## src/rtl/vec_issue_ctrl_if.sv

```systemverilog
// Host push channel and core issue pins of the vector issue sequencer.
// The master drives instructions in; the slave (sequencer) drives the core-facing issue pins.
interface vec_issue_ctrl_if;
  logic [12:0] in_instr;
  logic        in_valid;
  logic        in_ready;
  logic [12:0] proc_instr;
  logic        proc_set;

  modport master (output in_instr, in_valid, input in_ready, proc_instr, proc_set);
  modport slave  (input in_instr, in_valid, output in_ready, proc_instr, proc_set);
endinterface

```

## src/rtl/vec_issue_ctrl.sv

```systemverilog
// In-order single-issue vector sequencer: FIFO-buffered, issue >=1 cycle after push, spaced by opcode-class latency.
// Backpressure: in_ready drops only when the FIFO is full; pause/WAIT stall issue without dropping pushes.
module vec_issue_ctrl #(
  parameter int DEPTH   = 8,
  parameter int LD_LAT  = 1,
  parameter int ST_LAT  = 1,
  parameter int ADD_LAT = 2,
  parameter int MUL_LAT = 4
) (
  input  logic               clk,
  input  logic               reset,
  vec_issue_ctrl_if.slave    bus,
  input  logic               pause,
  input  logic               flush,
  output logic               busy,
  output logic [15:0]        issued_cnt
);

  localparam int AW   = $clog2(DEPTH);
  localparam int CW   = AW + 1;
  localparam int M1   = (LD_LAT > ST_LAT) ? LD_LAT : ST_LAT;
  localparam int M2   = (ADD_LAT > MUL_LAT) ? ADD_LAT : MUL_LAT;
  localparam int MAXL = (M1 > M2) ? M1 : M2;
  localparam int WW   = (MAXL > 1) ? $clog2(MAXL) : 1;

  typedef enum logic [1:0] {S_IDLE, S_WAIT, S_HALT} state_t;

  logic [12:0]   mem [DEPTH];
  logic [AW-1:0] wr_ptr, rd_ptr;
  logic [CW-1:0] count;
  logic [WW-1:0] wait_cnt;
  logic [WW-1:0] next_wait;
  state_t        state;
  logic [12:0]   head;
  logic          full, empty, push, issue;

  assign head        = mem[rd_ptr];
  assign full        = (count == CW'(DEPTH));
  assign empty       = (count == '0);
  assign bus.in_ready = !full;
  // flush drops a same-cycle push as well as the queued entries
  assign push        = bus.in_valid & !full & !flush;
  // state==S_WAIT exactly when wait_cnt is non-zero
  assign issue       = !flush & !pause & !empty & (state != S_WAIT);
  assign busy        = !empty | (wait_cnt != '0);

  always_comb begin
    next_wait = '0;
    case (head[12:11])
      2'b00:   next_wait = WW'(LD_LAT - 1);
      2'b01:   next_wait = WW'(ST_LAT - 1);
      2'b10:   next_wait = WW'(ADD_LAT - 1);
      default: next_wait = WW'(MUL_LAT - 1);
    endcase
  end

  always_ff @(posedge clk) begin
    if (push) mem[wr_ptr] <= bus.in_instr;
  end

  always_ff @(posedge clk or posedge reset) begin
    if (reset) begin
      wr_ptr         <= '0;
      rd_ptr         <= '0;
      count          <= '0;
      wait_cnt       <= '0;
      state          <= S_IDLE;
      bus.proc_instr <= '0;
      bus.proc_set   <= 1'b0;
      issued_cnt     <= '0;
    end else begin
      if (flush) begin
        wr_ptr <= '0;
        rd_ptr <= '0;
        count  <= '0;
      end else begin
        if (push)  wr_ptr <= wr_ptr + AW'(1);
        if (issue) rd_ptr <= rd_ptr + AW'(1);
        case ({push, issue})
          2'b10:   count <= count + CW'(1);
          2'b01:   count <= count - CW'(1);
          default: ;
        endcase
      end

      bus.proc_set <= issue;
      if (issue) begin
        bus.proc_instr <= head;
        issued_cnt     <= issued_cnt + 16'd1;
      end

      // An op in WAIT keeps counting down even while paused
      if (flush) begin
        wait_cnt <= '0;
        state    <= pause ? S_HALT : S_IDLE;
      end else if (issue) begin
        wait_cnt <= next_wait;
        state    <= (next_wait != '0) ? S_WAIT : S_IDLE;
      end else if (wait_cnt != '0) begin
        wait_cnt <= wait_cnt - WW'(1);
        state    <= (wait_cnt == WW'(1)) ? (pause ? S_HALT : S_IDLE) : S_WAIT;
      end else begin
        state    <= pause ? S_HALT : S_IDLE;
      end
    end
  end

endmodule
```

## src/flat_wrapper.sv

```systemverilog
// flat-port wrapper written by rule: the top's interface ports become plain ports
module vec_issue_ctrl_flat 
#(
  parameter int DEPTH   = 8,
  parameter int LD_LAT  = 1,
  parameter int ST_LAT  = 1,
  parameter int ADD_LAT = 2,
  parameter int MUL_LAT = 4
)
  (clk, reset, pause, flush, busy, issued_cnt, bus_in_instr, bus_in_valid, bus_in_ready, bus_proc_instr, bus_proc_set);
  vec_issue_ctrl_if bus_i ();
  input  logic clk;
  input  logic reset;
  input  logic pause;
  input  logic flush;
  output logic busy;
  output logic [15:0] issued_cnt;
  input wire logic [$bits(bus_i.in_instr)-1:0] bus_in_instr;
  input wire logic [$bits(bus_i.in_valid)-1:0] bus_in_valid;
  output wire logic [$bits(bus_i.in_ready)-1:0] bus_in_ready;
  output wire logic [$bits(bus_i.proc_instr)-1:0] bus_proc_instr;
  output wire logic [$bits(bus_i.proc_set)-1:0] bus_proc_set;
  assign bus_i.in_instr = bus_in_instr;
  assign bus_i.in_valid = bus_in_valid;
  assign bus_in_ready = bus_i.in_ready;
  assign bus_proc_instr = bus_i.proc_instr;
  assign bus_proc_set = bus_i.proc_set;
  vec_issue_ctrl #(.DEPTH(DEPTH), .LD_LAT(LD_LAT), .ST_LAT(ST_LAT), .ADD_LAT(ADD_LAT), .MUL_LAT(MUL_LAT)) u_core (.clk(clk), .reset(reset), .bus(bus_i), .pause(pause), .flush(flush), .busy(busy), .issued_cnt(issued_cnt));
endmodule
```

## config.mk

```make
export PLATFORM = ihp-sg13g2
export DESIGN_NAME = vec_issue_ctrl_flat
export DESIGN_NICKNAME = d
export VERILOG_FILES = /design/src/rtl/vec_issue_ctrl_if.sv /design/src/rtl/vec_issue_ctrl.sv /design/src/flat_wrapper.sv
export SDC_FILE = /design/constraint.sdc
export NUM_CORES = 1
export LEC_CHECK = 0
export BUFFER_PORTS_ARGS = -buffer_cell sg13g2_buf_4
export CAP_MARGIN = 15
export CORE_UTILIZATION = 37
export DETAILED_ROUTE_END_ITERATION = 16
export GPL_TIMING_DRIVEN = 0
export PLACE_DENSITY = 0.63
export SLEW_MARGIN = 20
export SYNTH_ARGS = -nofsm -noshare
export SYNTH_HDL_FRONTEND = slang
export SYNTH_SLANG_ARGS = --single-unit
```

## constraint.sdc

```tcl
create_clock -name clk -period 1.7 [get_ports clk]
set_clock_uncertainty 0.1 [all_clocks]
set_input_delay 0.17 -clock clk [delete_from_list [all_inputs] [get_ports clk]]
set_output_delay 0.17 -clock clk [all_outputs]
set_load 0.01 [all_outputs]
```

==> summary.md, run 1 <==
| Metric | Value |
|---|---|
| Post-DRT Antenna Nets | 0 |
| Largest area contributor in the netlist | dfrbpq_1 |
| Worst-Skew Late Latency | 0.37 ns |
| Drt drc | 0 |
| Final Hold Viols | 0 |
| Number of DRC markers in iteration 0 | 188 |
| Vias per cell | 5.88 |
| Setup TNS | 0 ns |
| Busiest grt layer | Metal2 |
| Io pins | 50 |
| Placer Congestion | 0.456 |
| Global Route Usage Sum | 6.72% |
| Post-route clock period utilization | 94.4% |
| Layout cell share with drive strength beyond 1 | 18.7% |
| Place WS | -0.403 ns |
| Core ar. | 33,200 um^2 |
| Area contributors post-synth | dfrbpq_1 58%, mux2_1 16%, mux4_1 7.6% |
| TritonCTS buffer count | 49 |
| Clock buffer depth | 3 |
| Status | finished, violations left |
| Commonest non-fill, non-tap cell in the layout | dfrbpq_1 |
| Measured slew at the worst slew-check pin | 0.263 ns |
| Post-synth top area share | 58.2% |
| Syn_area_per_cell | 24.6 um^2 |
| Initial antenna violation count | 0 |
| Mapped Area | 12,500 um^2 |
| Mux contribution to synthesized area | 23.2% |
| Max FO, Critical Path | 8 |
| Post-synthesis cell type count | 34 |
| CP Capture Type | register |
| Yosys warns | 1 |
| Worst path arrival time | 1.75 ns |
| DIE WIDTH | 219 um |
| Post-synthesis xor/xnor area fraction | 2.68% |
| Fmax | 623 MHz |
| Global Route Metal3 Usage | 10.3% |
| CP Launch Type | register |
| Slowest CP cell | dfrbpq_1 |
| LEAKAGE | 1200 nW |
| Placed cell areas | 13,900 um^2 |
| Final min period | 1.61 ns |
| Global-route wire length before repair | 35,900 um |
| Final core utilization | 48.3% |
| Die Y | 219 um |
| Post-route cell area | 16,000 um^2 |
| Compound-Gate Fraction of Synth Area | 2.75% |
| Crit path buf inv count | 5 |
| H-tree depth | 5 |
| Worst EP required | 1.85 ns |
| Routing usage on Metal2 | 17.3% |
| Cell mode on critical path | buf_4 |
| TritonCTS clock tree | done |
| Metal4 Use GR | 0% |
| Tap cells | 0 |
| Reg clk slew, reported paths | 0.03 ns |
| N_diodes | 0 |
| DR pass1 iterations | 4 |
| Setup ws final | 0.0945 ns |
| Max Cap Viol | 0 |
| Cell chain of the critical path | buf_8 > buf_4 > nor3_2 > buf_1 > nand2_1 > nand2_2 > nor4_2 > buf_2 > buf_4 > mux2_1 |
| Rows | 48 |
| Crit-path leading delay family | buffers and inverters |
| Largest net degree at the start of global routing | 17 |
| Seq/Total Area, Yosys | 58.2% |
| CTS Sinks | 148 |
| Failing checks | fanout limit |
| Vias in the first global route | 4,852 |
| Final setup viols | 0 |
| Max-fanout violation count | 1 |
| Post-Synthesis Cells | 506 |
| Most frequent cells in the layout | 148 x dfrbpq_1, 107 x mux2_1, 104 x tiehi, 50 x buf_4, 48 x buf_1 |
| Post-DP HPWL | 17,100 um |
| Grt ovf | 0 |
| Worst Hold Class | in -> reg |
| Synthesized flop and latch total | 148 |
| DR WL/cell | 30.7 um |
| Simple-gate area share of the yosys netlist | 8.33% |
| Vias | 4,494 |
| Max-slew violation count | 0 |
| Largest family of logic cells by synthesized area | multiplexers |
| Initial Util | 37.6% |
| Synth Flop Type | dfrbpq_1 |
| WS Path Type | reg -> reg |
| Maximum VDD drop | 0.0105 V |
| Synth-to-Final Area Change | 28.7% |
| Routed WL | 23,500 um |
| Fin nets | 772 |
| Slowest stage delay, CP | 0.18 ns |
| Power Dens Cells | 692 nW/um^2 |
| Port bufs | 35 |
| Slew HR | 89.5% |
| Die footprint | 47,800 um^2 |
| RSZ-0062 raised after global routing | no |
| CTS root buffer | buf_8 |
==> cells by family (layout without fill, tap and decap cells) <==
logic type / Yosys count / count (layout)
xor+xnor: 23 / 23
flops: 148 / 148
buf+inv: 56 / 211
compound gates: 36 / 36
other cells: 1 / 104
mux: 132 / 132
simple gates: 110 / 110
==> Yosys cell counts, types with 2 or more instances <==
master	instances
dfrbpq_1	148
nand3_1	7
nand2b_2	2
a21oi_1	14
inv_1	6
xor2_1	6
mux2_1	107
nor4_2	3
nand2b_1	3
nor4_1	3
and4_1	2
nor2b_1	3
buf_1	21
mux4_1	25
and3_1	6
nand2_1	30
or2_1	5
o21ai_1	18
buf_2	17
and2_1	17
buf_4	4
a21o_1	3
buf_8	6
nor2_1	14
nand3b_1	2
xnor2_1	17
nand4_1	7
nor3_1	4
==> state kept, by name (all words and copies together) (netlist names) <==
name	count
u_core.bus.proc_instr	13
u_core.bus.proc_set	1
u_core.count	4
u_core.issued_cnt	16
u_core.mem	104
u_core.rd_ptr	3
u_core.state	2
u_core.wait_cnt	2
u_core.wr_ptr	3
==> worst reg2reg max path: cells and delay by family (launching register included) <==
| family | cells | stage delay (ns) |
|---|---|---|
| AND/OR/NAND/NOR | 4 | 0.41 |
| multiplexers | 1 | 0.19 |
| buffers and inverters | 5 | 0.61 |
| flip-flops | 1 | 0.18 |
==> final timing paths <==
check,startpoint,end,cells after the start,slack [ns]
worst min register to register,u_core.issued_cnt[15],u_core.issued_cnt[15],1,0.18
max in group asynchronous,reset,u_core.issued_cnt[2],4,1.01
worst max-delay path,u_core.count[1],u_core.mem[3][5],10,0.09
worst min-delay path,bus_in_instr[0],u_core.mem[3][0],2,0.02
worst max register to register,u_core.count[1],u_core.mem[3][5],10,0.09
min in group asynchronous,reset,u_core.issued_cnt[14],3,0.09
==> report_power, final <==
group	internal (W)	switching [W]
Clock	0.00281	0.00122
Sequential	0.00555	0.000236
Combinational	0.000761	0.000522
==> stage by stage <==
stage / hold slack [ns] / total power (W) / instances
2_1_floorplan: 0.157 / 0.00651 / 609
3_3_place_gp: 0.179 / 0.00696 / 644
3_5_place_dp: 0.179 / 0.00703 / 675
4_1_cts: 0.00240 / 0.0111 / 759
5_1_grt: 0.00724 / 0.0115 / 764
6_report: 0.0238 / 0.0111 / 764
==> routing by layer <==
metal,wire length [um],vias up
Metal5,0,-
Metal4,432,0
Metal3,10200,78
Metal2,12900,2082
Metal1,-,2334
==> cell type report <==
class	count	area (um^2)
buffer	46	519
sequential	148	7250
fill	1811	17100
multi-input combinational	301	4640
tie	104	755
clock buffer	49	1500
timing repair buffer	97	1260
inverter	7	43.5
clock inverter	12	65.3
==> repair_timing <==
| item | in CTS | in global routing |
|---|---|---|
| pin swaps | 5 | 5 |
| hold buffers | 14 | 0 |
| resized for setup | 29 | 18 |
| endpoints found under the setup margin | 98 | 89 |
| cloned | 0 | 0 |
| hold endpoints to repair | 74 | 0 |
| setup buffers | 9 | 8 |
(Power assumes the default switching activity.)
==> run 2: changes to the inputs <==
--- a/config.mk
+++ b/config.mk
@@ -5,6 +5,7 @@
 export SDC_FILE = /design/constraint.sdc
 export NUM_CORES = 1
 export LEC_CHECK = 0
+export ABC_AREA = 1
 export BUFFER_PORTS_ARGS = -buffer_cell sg13g2_buf_4
 export CAP_MARGIN = 15
 export CORE_UTILIZATION = 37
==> run 2 against run 1 <==
Effect of this change: the flow still finishes with violations (fanout limit); cell count up 31%; utilization down 0.070 points; first-iteration DRC count up 29%; cell area down 0.41%; synthesized cell count up 47%; setup slack worse by 0.021 ns; non-clock buffer count down 7.
==> summary.md, run 2 <==
| Metric | Value |
|---|---|
| Grt ovf | 0 (unchanged) |
| Post-DP HPWL | 19,700 um (was 17,100 um) |
| TritonCTS clock tree | done (unchanged) |
| Crit-path leading delay family | buffers and inverters (unchanged) |
| Metal3 WL post-DR | 12,100 um (was 10,200 um) |
| Max-fanout violation count | 1 (unchanged) |
| Metal4 wire length | 1260 um (was 432 um) |
| Die footprint | 47,500 um^2 (was 47,800 um^2) |
| Sequential Area | 7250 um^2 (unchanged) |
| Vias in the first global route | 5,901 (was 4,852) |
| Post-route cell area | 16,000 um^2 (about the same) |
| Slowest CP cell | a221oi_1 (was dfrbpq_1) |
| Synth-to-Final Area Change | 28.9% (was 28.7%) |
| Placed cell areas | 14,100 um^2 (was 13,900 um^2) |
| Largest net degree at the start of global routing | 17 (unchanged) |
| Fmax | 615 MHz (was 623 MHz) |
| Seq/Total Area, Yosys | 58.5% (was 58.2%) |
| Reg clk slew, reported paths | 0.03 ns (about the same) |
| Worst path arrival time | 1.77 ns (was 1.75 ns) |
| Reg power frac | 51.1% (was 52.1%) |
| Fin cells | 1,002 (was 764) |
| Global Route Usage Sum | 7.68% (was 6.72%) |
| Largest area contributor in the netlist | dfrbpq_1 (unchanged) |
| Slew HR | 88.6% (was 89.5%) |
| Global-route wire length before repair | 41,100 um (was 35,900 um) |
| Status | finished, violations left (unchanged) |
| LEAKAGE | 1170 nW (was 1200 nW) |
| Post-route clock period utilization | 95.6% (was 94.4%) |
| CP Launch Type | register (unchanged) |
| Failing checks | fanout limit (unchanged) |
| N_diodes | 0 (unchanged) |
| Number of DRC markers in iteration 0 | 242 (was 188) |
| Cell chain of the critical path | buf_1 > buf_4 > buf_1 > buf_4 > mux2_1 > a221oi_1 > o21ai_1 (was buf_8 > buf_4 > nor3_2 > buf_1 > nand2_1 > nand2_2 > nor4_2 > buf_2 > buf_4 > mux2_1) |
| Final setup viols | 0 (unchanged) |
| Synthesized flop and latch total | 148 (unchanged) |
| Die Y | 218 um (was 219 um) |
| Max reg flops | 104 (unchanged) |
| Post-synthesis cell type count | 30 (was 34) |
| Area contributors post-synth | dfrbpq_1 59%, o21ai_1 11%, nand2_1 8.8% (was dfrbpq_1 58%, mux2_1 16%, mux4_1 7.6%) |
| Regs by FF count | u_core.mem (104), u_core.issued_cnt (16), u_core.bus.proc_instr (13) (unchanged) |
| Post-synth top area share | 58.5% (was 58.2%) |
| Worst setup path start | u_core.rd_ptr[2] (was u_core.count[1]) |
| Crit path to | u_core.bus.proc_instr[10] (was u_core.mem[3][5]) |
| Worst R2R Start | u_core.rd_ptr[2] (was u_core.count[1]) |
| Measured slew at the worst slew-check pin | 0.285 ns (was 0.263 ns) |
| Power Dens Cells | 749 nW/um^2 (was 692 nW/um^2) |
| Clock Power Share | 33.7% (was 36.3%) |
| Comb power frac | 15.2% (was 11.6%) |
| WS Path Type | reg -> reg (unchanged) |
| Core ar. | 33,100 um^2 (was 33,200 um^2) |
| TritonCTS buffer count | 49 (unchanged) |
| Worst EP required | 1.84 ns (was 1.85 ns) |
| Layout cell share with drive strength beyond 1 | 17.7% (was 18.7%) |
| Post-CTS Setup Repair Bufs | 0 (was 9) |
| Most frequent cell after synthesis | nand2_1 (was dfrbpq_1) |
| Syn_area_per_cell | 16.6 um^2 (was 24.6 um^2) |
| Routed WL | 27,300 um (was 23,500 um) |
| DR pass1 iterations | 5 (was 4) |
| Post-Synthesis Cells | 746 (was 506) |
| Max Cap Viol | 0 (unchanged) |
| Rows | 48 (unchanged) |
| Metal2 wire length | 13,900 um (was 12,900 um) |
| DR WL/cell | 27.3 um (was 30.7 um) |
| Worst Hold Class | in -> reg (unchanged) |
| H-tree depth | 5 (unchanged) |
| Maximum VDD drop | 0.0132 V (was 0.0105 V) |
| Vias | 5,750 (was 4,494) |
| # fillers | 1,947 (was 1,811) |
| Mapped Area | 12,400 um^2 (was 12,500 um^2) |
| Sw Share | 20.8% (was 17.8%) |
| Initial Util | 37.4% (was 37.6%) |
| Post-synth top cells | 151 x nand2_1, 148 x dfrbpq_1, 148 x o21ai_1 (was 148 x dfrbpq_1, 107 x mux2_1, 30 x nand2_1) |
| Max FO, Critical Path | 8 (unchanged) |
| Placer Congestion | 0.499 (was 0.456) |
| Drt drc | 0 (unchanged) |
| Crit path buf inv count | 4 (was 5) |
| DIE WIDTH | 218 um (was 219 um) |
| Worst-Skew Late Latency | 0.37 ns (about the same) |
| Final core utilization | 48.3% (about the same) |
| Critical path depth | 7 (was 10) |
| Slack of the worst reg-to-reg path | 0.07 ns (was 0.09 ns) |
| Clock buffer depth | 3 (unchanged) |
| Io pins | 50 (unchanged) |
| CTS root buffer | buf_8 (unchanged) |
| Vias per cell | 5.74 (was 5.88) |
| Slowest stage delay, CP | 0.24 ns (was 0.18 ns) |
| Post-DRT Antenna Nets | 0 (unchanged) |
| Final min period | 1.63 ns (was 1.61 ns) |
| Initial antenna violation count | 0 (unchanged) |
| CTS Sinks | 148 (unchanged) |
| Max-slew violation count | 0 (unchanged) |
| Sw Pwr | 0.00249 W (was 0.00198 W) |
| Fin nets | 1,010 (was 772) |
| RSZ-0062 raised after global routing | yes (was no) |
| Final Hold Viols | 0 (unchanged) |
| Biggest register | u_core.mem (unchanged) |
| Yosys warns | 1 (unchanged) |
| Reg2Reg Depth | 7 (was 10) |
| Int Power | 0.00947 W (was 0.00912 W) |
| Most frequent cells in the layout | 148 x o21ai_1, 148 x dfrbpq_1, 145 x nand2_1, 104 x tiehi, 70 x inv_1 (was 148 x dfrbpq_1, 107 x mux2_1, 104 x tiehi, 50 x buf_4, 48 x buf_1) |
| Port bufs | 48 (was 35) |
| Capturing point of the worst reg2reg path | u_core.bus.proc_instr[10] (was u_core.mem[3][5]) |
| Tap cells | 0 (unchanged) |
| Placed cell count | 941 (was 675) |
| CP Capture Type | register (unchanged) |
| Area occupied by multi-input gates | 4440 um^2 (was 4640 um^2) |
| Synth Flop Type | dfrbpq_1 (unchanged) |
[run 2: changes by cell type in the layout (fill, tap and decap cells not counted), moves of 12 or more]
cell / delta
xnor2_1: -12
nand2_1: +116
nand3_1: +19
buf_2: +19
a21oi_1: +23
mux2_1: -96
o21ai_1: +130
nand2b_1: +38
mux4_1: -25
inv_1: +52
and2_1: -15
buf_1: -17
[run 2: cells by family (layout without fill, tap and decap cells)]
group,Yosys count,after routing,share of synthesized area (%)
compound gates,204,204,15.4
xor+xnor,9,9,1.05
buf+inv,106,259,6.04
flops,148,148,58.5
mux,11,11,1.61
other cells,1,104,0.0586
simple gates,267,267,17.3
[run 2: worst min-delay path: stages]
cell and delay, ns:
buf_4 0.06, inv_1 0.15, o21ai_1 0.10
[run 2: worst min path at each step]
stage,start,slack [ns],to,depth (start not counted)
after floorplan,pause,0.15,u_core.state[1],2
after global placement,u_core.mem[2][3],0.17,u_core.mem[2][3],2
after detailed placement,u_core.mem[3][2],0.18,u_core.mem[3][2],2
after CTS,bus_in_instr[11],0.03,u_core.mem[7][11],3
after global routing,bus_in_instr[8],0.04,u_core.mem[6][8],3
final,bus_in_instr[11],0.04,u_core.mem[0][11],3
[run 2: layout make-up]
type	count	share of cell area, %
inverters	62	2.23
tie cells	104	4.73
multi-input cells	491	27.8
plain buffers	41	2.40
repair buffers	95	7.60
clock inverters	12	0.409
clock buffers	49	9.42
flip-flops and latches	148	45.4
[run 2: repair_timing]
action / in CTS / in global routing
resized for setup: 28 / 39
hold endpoints to repair: 15 / 0
setup endpoints to repair: 64 / 84
hold buffers: 3 / 0
pin swaps: 2 / 5
[run 2: per-layer routing]
| layer | track usage, % | vias to the layer above | part of all wire, % |
|---|---|---|---|
| Metal1 | - | 2980 | - |
| Metal2 | 18.4 | 2612 | 51 |
| Metal3 | 12.4 | 156 | 44 |
| Metal4 | 0.594 | 2 | 4.6 |
| Metal5 | 0 | - | 0.11 |
[run 2: per-stage QoR]
step           TNS [ns]  power [W]  hold WS, ns  setup WS, ns
6_report              0     0.0120       0.0418        0.0740
5_1_grt         -0.0151     0.0124       0.0398       -0.0100
4_1_cts               0     0.0120       0.0284       0.00104
3_5_place_dp      -4.90    0.00789        0.180        -0.362
3_3_place_gp     -0.402    0.00780        0.175        -0.107
2_1_floorplan         0    0.00715        0.155         0.326
[run 2: power groups by stage]
stage / Clock [W] / Combinational, W / Sequential [W]
floorplan: 0 / 0.00105 / 0.00610
global placement: 0 / 0.00167 / 0.00613
detailed placement: 0 / 0.00175 / 0.00614
CTS: 0.00406 / 0.00180 / 0.00611
global route: 0.00421 / 0.00203 / 0.00617
finish: 0.00403 / 0.00182 / 0.00611
==> run 3: changes to the inputs <==
==> constraint.sdc (replaced) <==
create_clock -name clk -period 1.75 [get_ports clk]
set_clock_uncertainty 0.1 [all_clocks]
set_input_delay 0.175 -clock clk [delete_from_list [all_inputs] [get_ports clk]]
set_output_delay 0.175 -clock clk [all_outputs]
set_load 0.01 [all_outputs]
==> run 3 against run 2 <==
Effect of this change: cell count is the same; sequential cell count is the same; clock-buffer cell count is the same; sequential share of layout area grew 0.16 points; routed wire length shrank 0.38%; die area is the same; combinational power shrank 3%; fmax shrank 2.7%; first-iteration DRC count grew 5.4%; setup slack gained 0.0053 ns; utilization shrank 0.17 points; clock power shrank 3%; the flow still finishes with violations (fanout limit).
==> summary.md, run 3 (synthesis gave the netlist of run 2 again) <==
| Metric | Value |
|---|---|
| Status | finished, violations left (unchanged) |
| Failing checks | fanout limit (unchanged) |
| Final Hold Viols | 0 (unchanged) |
| Core ar. | 33,100 um^2 (unchanged) |
| Post-DP HPWL | 19,700 um (unchanged) |
| Slowest stage delay, CP | 0.26 ns (was 0.24 ns) |
| Final min period | 1.67 ns (was 1.63 ns) |
| Worst EP required | 1.89 ns (was 1.84 ns) |
| Hold Path Origin | bus_in_instr[11] (unchanged) |
| Worst path arrival time | 1.81 ns (was 1.77 ns) |
| Max-slew violation count | 0 (unchanged) |
| Post-DRT Antenna Nets | 0 (unchanged) |
| Setup TNS | 0 ns (unchanged) |
| Int Power | 0.00918 W (was 0.00947 W) |
| Cell mode on critical path | buf_1 |
| Initial Util | 37.4% (unchanged) |
| Cell chain of the critical path | buf_1 > buf_4 > buf_1 > buf_2 > mux2_1 > a221oi_1 > o21ai_1 (was buf_1 > buf_4 > buf_1 > buf_4 > mux2_1 > a221oi_1 > o21ai_1) |
| Most frequent cells in the layout | 148 x o21ai_1, 148 x dfrbpq_1, 145 x nand2_1, 104 x tiehi, 71 x inv_1 (was 148 x o21ai_1, 148 x dfrbpq_1, 145 x nand2_1, 104 x tiehi, 70 x inv_1) |
| Layout cell share with drive strength beyond 1 | 17.1% (was 17.7%) |
| Vias in the first global route | 5,879 (was 5,901) |
| Fin nets | 1,010 (unchanged) |
| Worst-Skew Late Latency | 0.37 ns (about the same) |
| Vias per cell | 5.71 (was 5.74) |
| Crit path buf inv count | 4 (unchanged) |
| Reg power frac | 51.1% (about the same) |
| Max FO, Critical Path | 8 (unchanged) |
| H-tree depth | 5 (unchanged) |
| RSZ-0062 raised after global routing | no (was yes) |
| Global Route Usage Sum | 7.67% (was 7.68%) |
| Biggest register | u_core.mem (unchanged) |
| TritonCTS clock tree | done (unchanged) |
| Vias | 5,726 (was 5,750) |
| # fillers | 1,951 (was 1,947) |
| Measured slew at the worst slew-check pin | 0.298 ns (was 0.285 ns) |
| Hold path cells | 3 (unchanged) |
| Grt ovf | 0 (unchanged) |
| Worst setup path start | u_core.rd_ptr[2] (unchanged) |
| Slew HR | 88.1% (was 88.6%) |
| N_diodes | 0 (unchanged) |
| Tap cells | 0 (unchanged) |
| Placer Congestion | 0.499 (unchanged) |
| Max-fanout violation count | 1 (unchanged) |
| Die Y | 218 um (unchanged) |
| Final core utilization | 48.1% (was 48.3%) |
| Clock Power Share | 33.7% (about the same) |
| Clock buffer depth | 3 (unchanged) |
| WS Path Type | reg -> reg (unchanged) |
| Io pins | 50 (unchanged) |
| Synth-to-Final Area Change | 28.5% (was 28.9%) |
| LEAKAGE | 1170 nW (about the same) |
| Number of DRC markers in iteration 0 | 255 (was 242) |
| CTS root buffer | buf_8 (unchanged) |
| Hold Path End | u_core.mem[0][11] (unchanged) |
| Worst R2R Start | u_core.rd_ptr[2] (unchanged) |
| Die footprint | 47,500 um^2 (unchanged) |
| Sw Share | 20.9% (was 20.8%) |
| Sw Pwr | 0.00242 W (was 0.00249 W) |
| Global-route wire length before repair | 41,000 um (was 41,100 um) |
| Max reg flops | 104 (unchanged) |
| CP Capture Type | register (unchanged) |
| TritonCTS buffer count | 49 (unchanged) |
| Routed WL | 27,200 um (was 27,300 um) |
| Final setup viols | 0 (unchanged) |
| Initial antenna violation count | 0 (unchanged) |
| Crit-path leading delay family | buffers and inverters (unchanged) |
| CP Launch Type | register (unchanged) |
| Slack of the worst reg-to-reg path | 0.08 ns (was 0.07 ns) |
| Post-route clock period utilization | 95.5% (was 95.6%) |
| Drt drc | 0 (unchanged) |
| Worst Hold Class | in -> reg (unchanged) |
| Power Dens Cells | 729 nW/um^2 (was 749 nW/um^2) |
| Max Cap Viol | 0 (unchanged) |
| Regs by FF count | u_core.mem (104), u_core.issued_cnt (16), u_core.bus.proc_instr (13) (unchanged) |
| Port bufs | 48 (unchanged) |
| DR WL/cell | 27.2 um (was 27.3 um) |
| Maximum VDD drop | 0.0129 V (was 0.0132 V) |
| Slowest CP cell | a221oi_1 (unchanged) |
| Post-CTS Setup Repair Bufs | 0 (unchanged) |
| Reg clk slew, reported paths | 0.03 ns (about the same) |
| Comb power frac | 15.2% (about the same) |
| Capturing point of the worst reg2reg path | u_core.bus.proc_instr[10] (unchanged) |
| Rows | 48 (unchanged) |
| Largest net degree at the start of global routing | 17 (unchanged) |
| Fmax | 599 MHz (was 615 MHz) |
| CTS Sinks | 148 (unchanged) |
| DIE WIDTH | 218 um (unchanged) |
| DR pass1 iterations | 5 (unchanged) |
| Reg2Reg Depth | 7 (unchanged) |
==> run 3: changes by cell type in the layout (fill, tap and decap cells not counted) <==
cell	before	now
buf_8	35	33
inv_2	3	2
buf_1	31	36
inv_1	70	71
buf_4	61	58
==> run 3: power by group through the flow <==
stage | logic, W | clock network [W] | registers (W)
after global placement | 0.00163 | 0 | 0.00595
after floorplan | 0.00102 | 0 | 0.00592
final | 0.00176 | 0.00391 | 0.00593
after CTS | 0.00175 | 0.00394 | 0.00594
after global routing | 0.00196 | 0.00409 | 0.00599
after detailed placement | 0.00170 | 0 | 0.00597
==> run 3: worst max path at each step <==
stage | to | cells after the start
finish | u_core.bus.proc_instr[10] | 7
CTS | u_core.bus.proc_instr[9] | 11
floorplan | u_core.issued_cnt[15] | 9
detailed placement | u_core.bus.proc_instr[10] | 10
global placement | u_core.bus.proc_instr[10] | 7
global route | u_core.bus.proc_instr[9] | 10
==> run 3: worst register-to-register path: cells and delay by family, from the launching register on <==
kind	cells	stage delay [ns]
compound gates	2	0.35
buf+inv	4	0.69
mux	1	0.21
flops	1	0.20
==> run 3: per-layer routing <==
layer	up-vias	global-route usage, %	wire (um)
Metal1	2984	-	-
Metal2	2594	18.5	13900
Metal3	146	12.4	12100
Metal4	2	0.492	1180
Metal5	-	0	39
==> run 3: area by class of cell <==
cell class,count,area [um^2],area share (%)
flip-flops and latches,148,7250,45.6
multi-input cells,491,4440,27.9
clock buffers,49,1500,9.45
repair buffers,95,1160,7.31
tie cells,104,755,4.74
plain buffers,41,379,2.38
inverters,62,354,2.22
clock inverters,12,65.3,0.410
==> run 3: through the flow <==
stage | total power (W) | cells | instance area [um^2] | hold WS [ns] | setup slack, ns
after floorplan | 0.00695 | 849 | 13100 | 0.160 | 0.376
after global placement | 0.00758 | 897 | 13800 | 0.175 | -0.0572
after detailed placement | 0.00767 | 941 | 14100 | 0.180 | -0.312
after CTS | 0.0116 | 1005 | 15800 | 0.0334 | 0.0304
after global routing | 0.0120 | 1002 | 15900 | 0.0439 | 0.00112
final | 0.0116 | 1002 | 15900 | 0.0517 | 0.0792
==> run 3: repair_timing <==
item	in CTS	in global routing
setup endpoints to repair	24	57
endpoints found under the hold margin	15	0
hold buffers	3	0
gates resized for setup	22	32
pin swaps	2	3
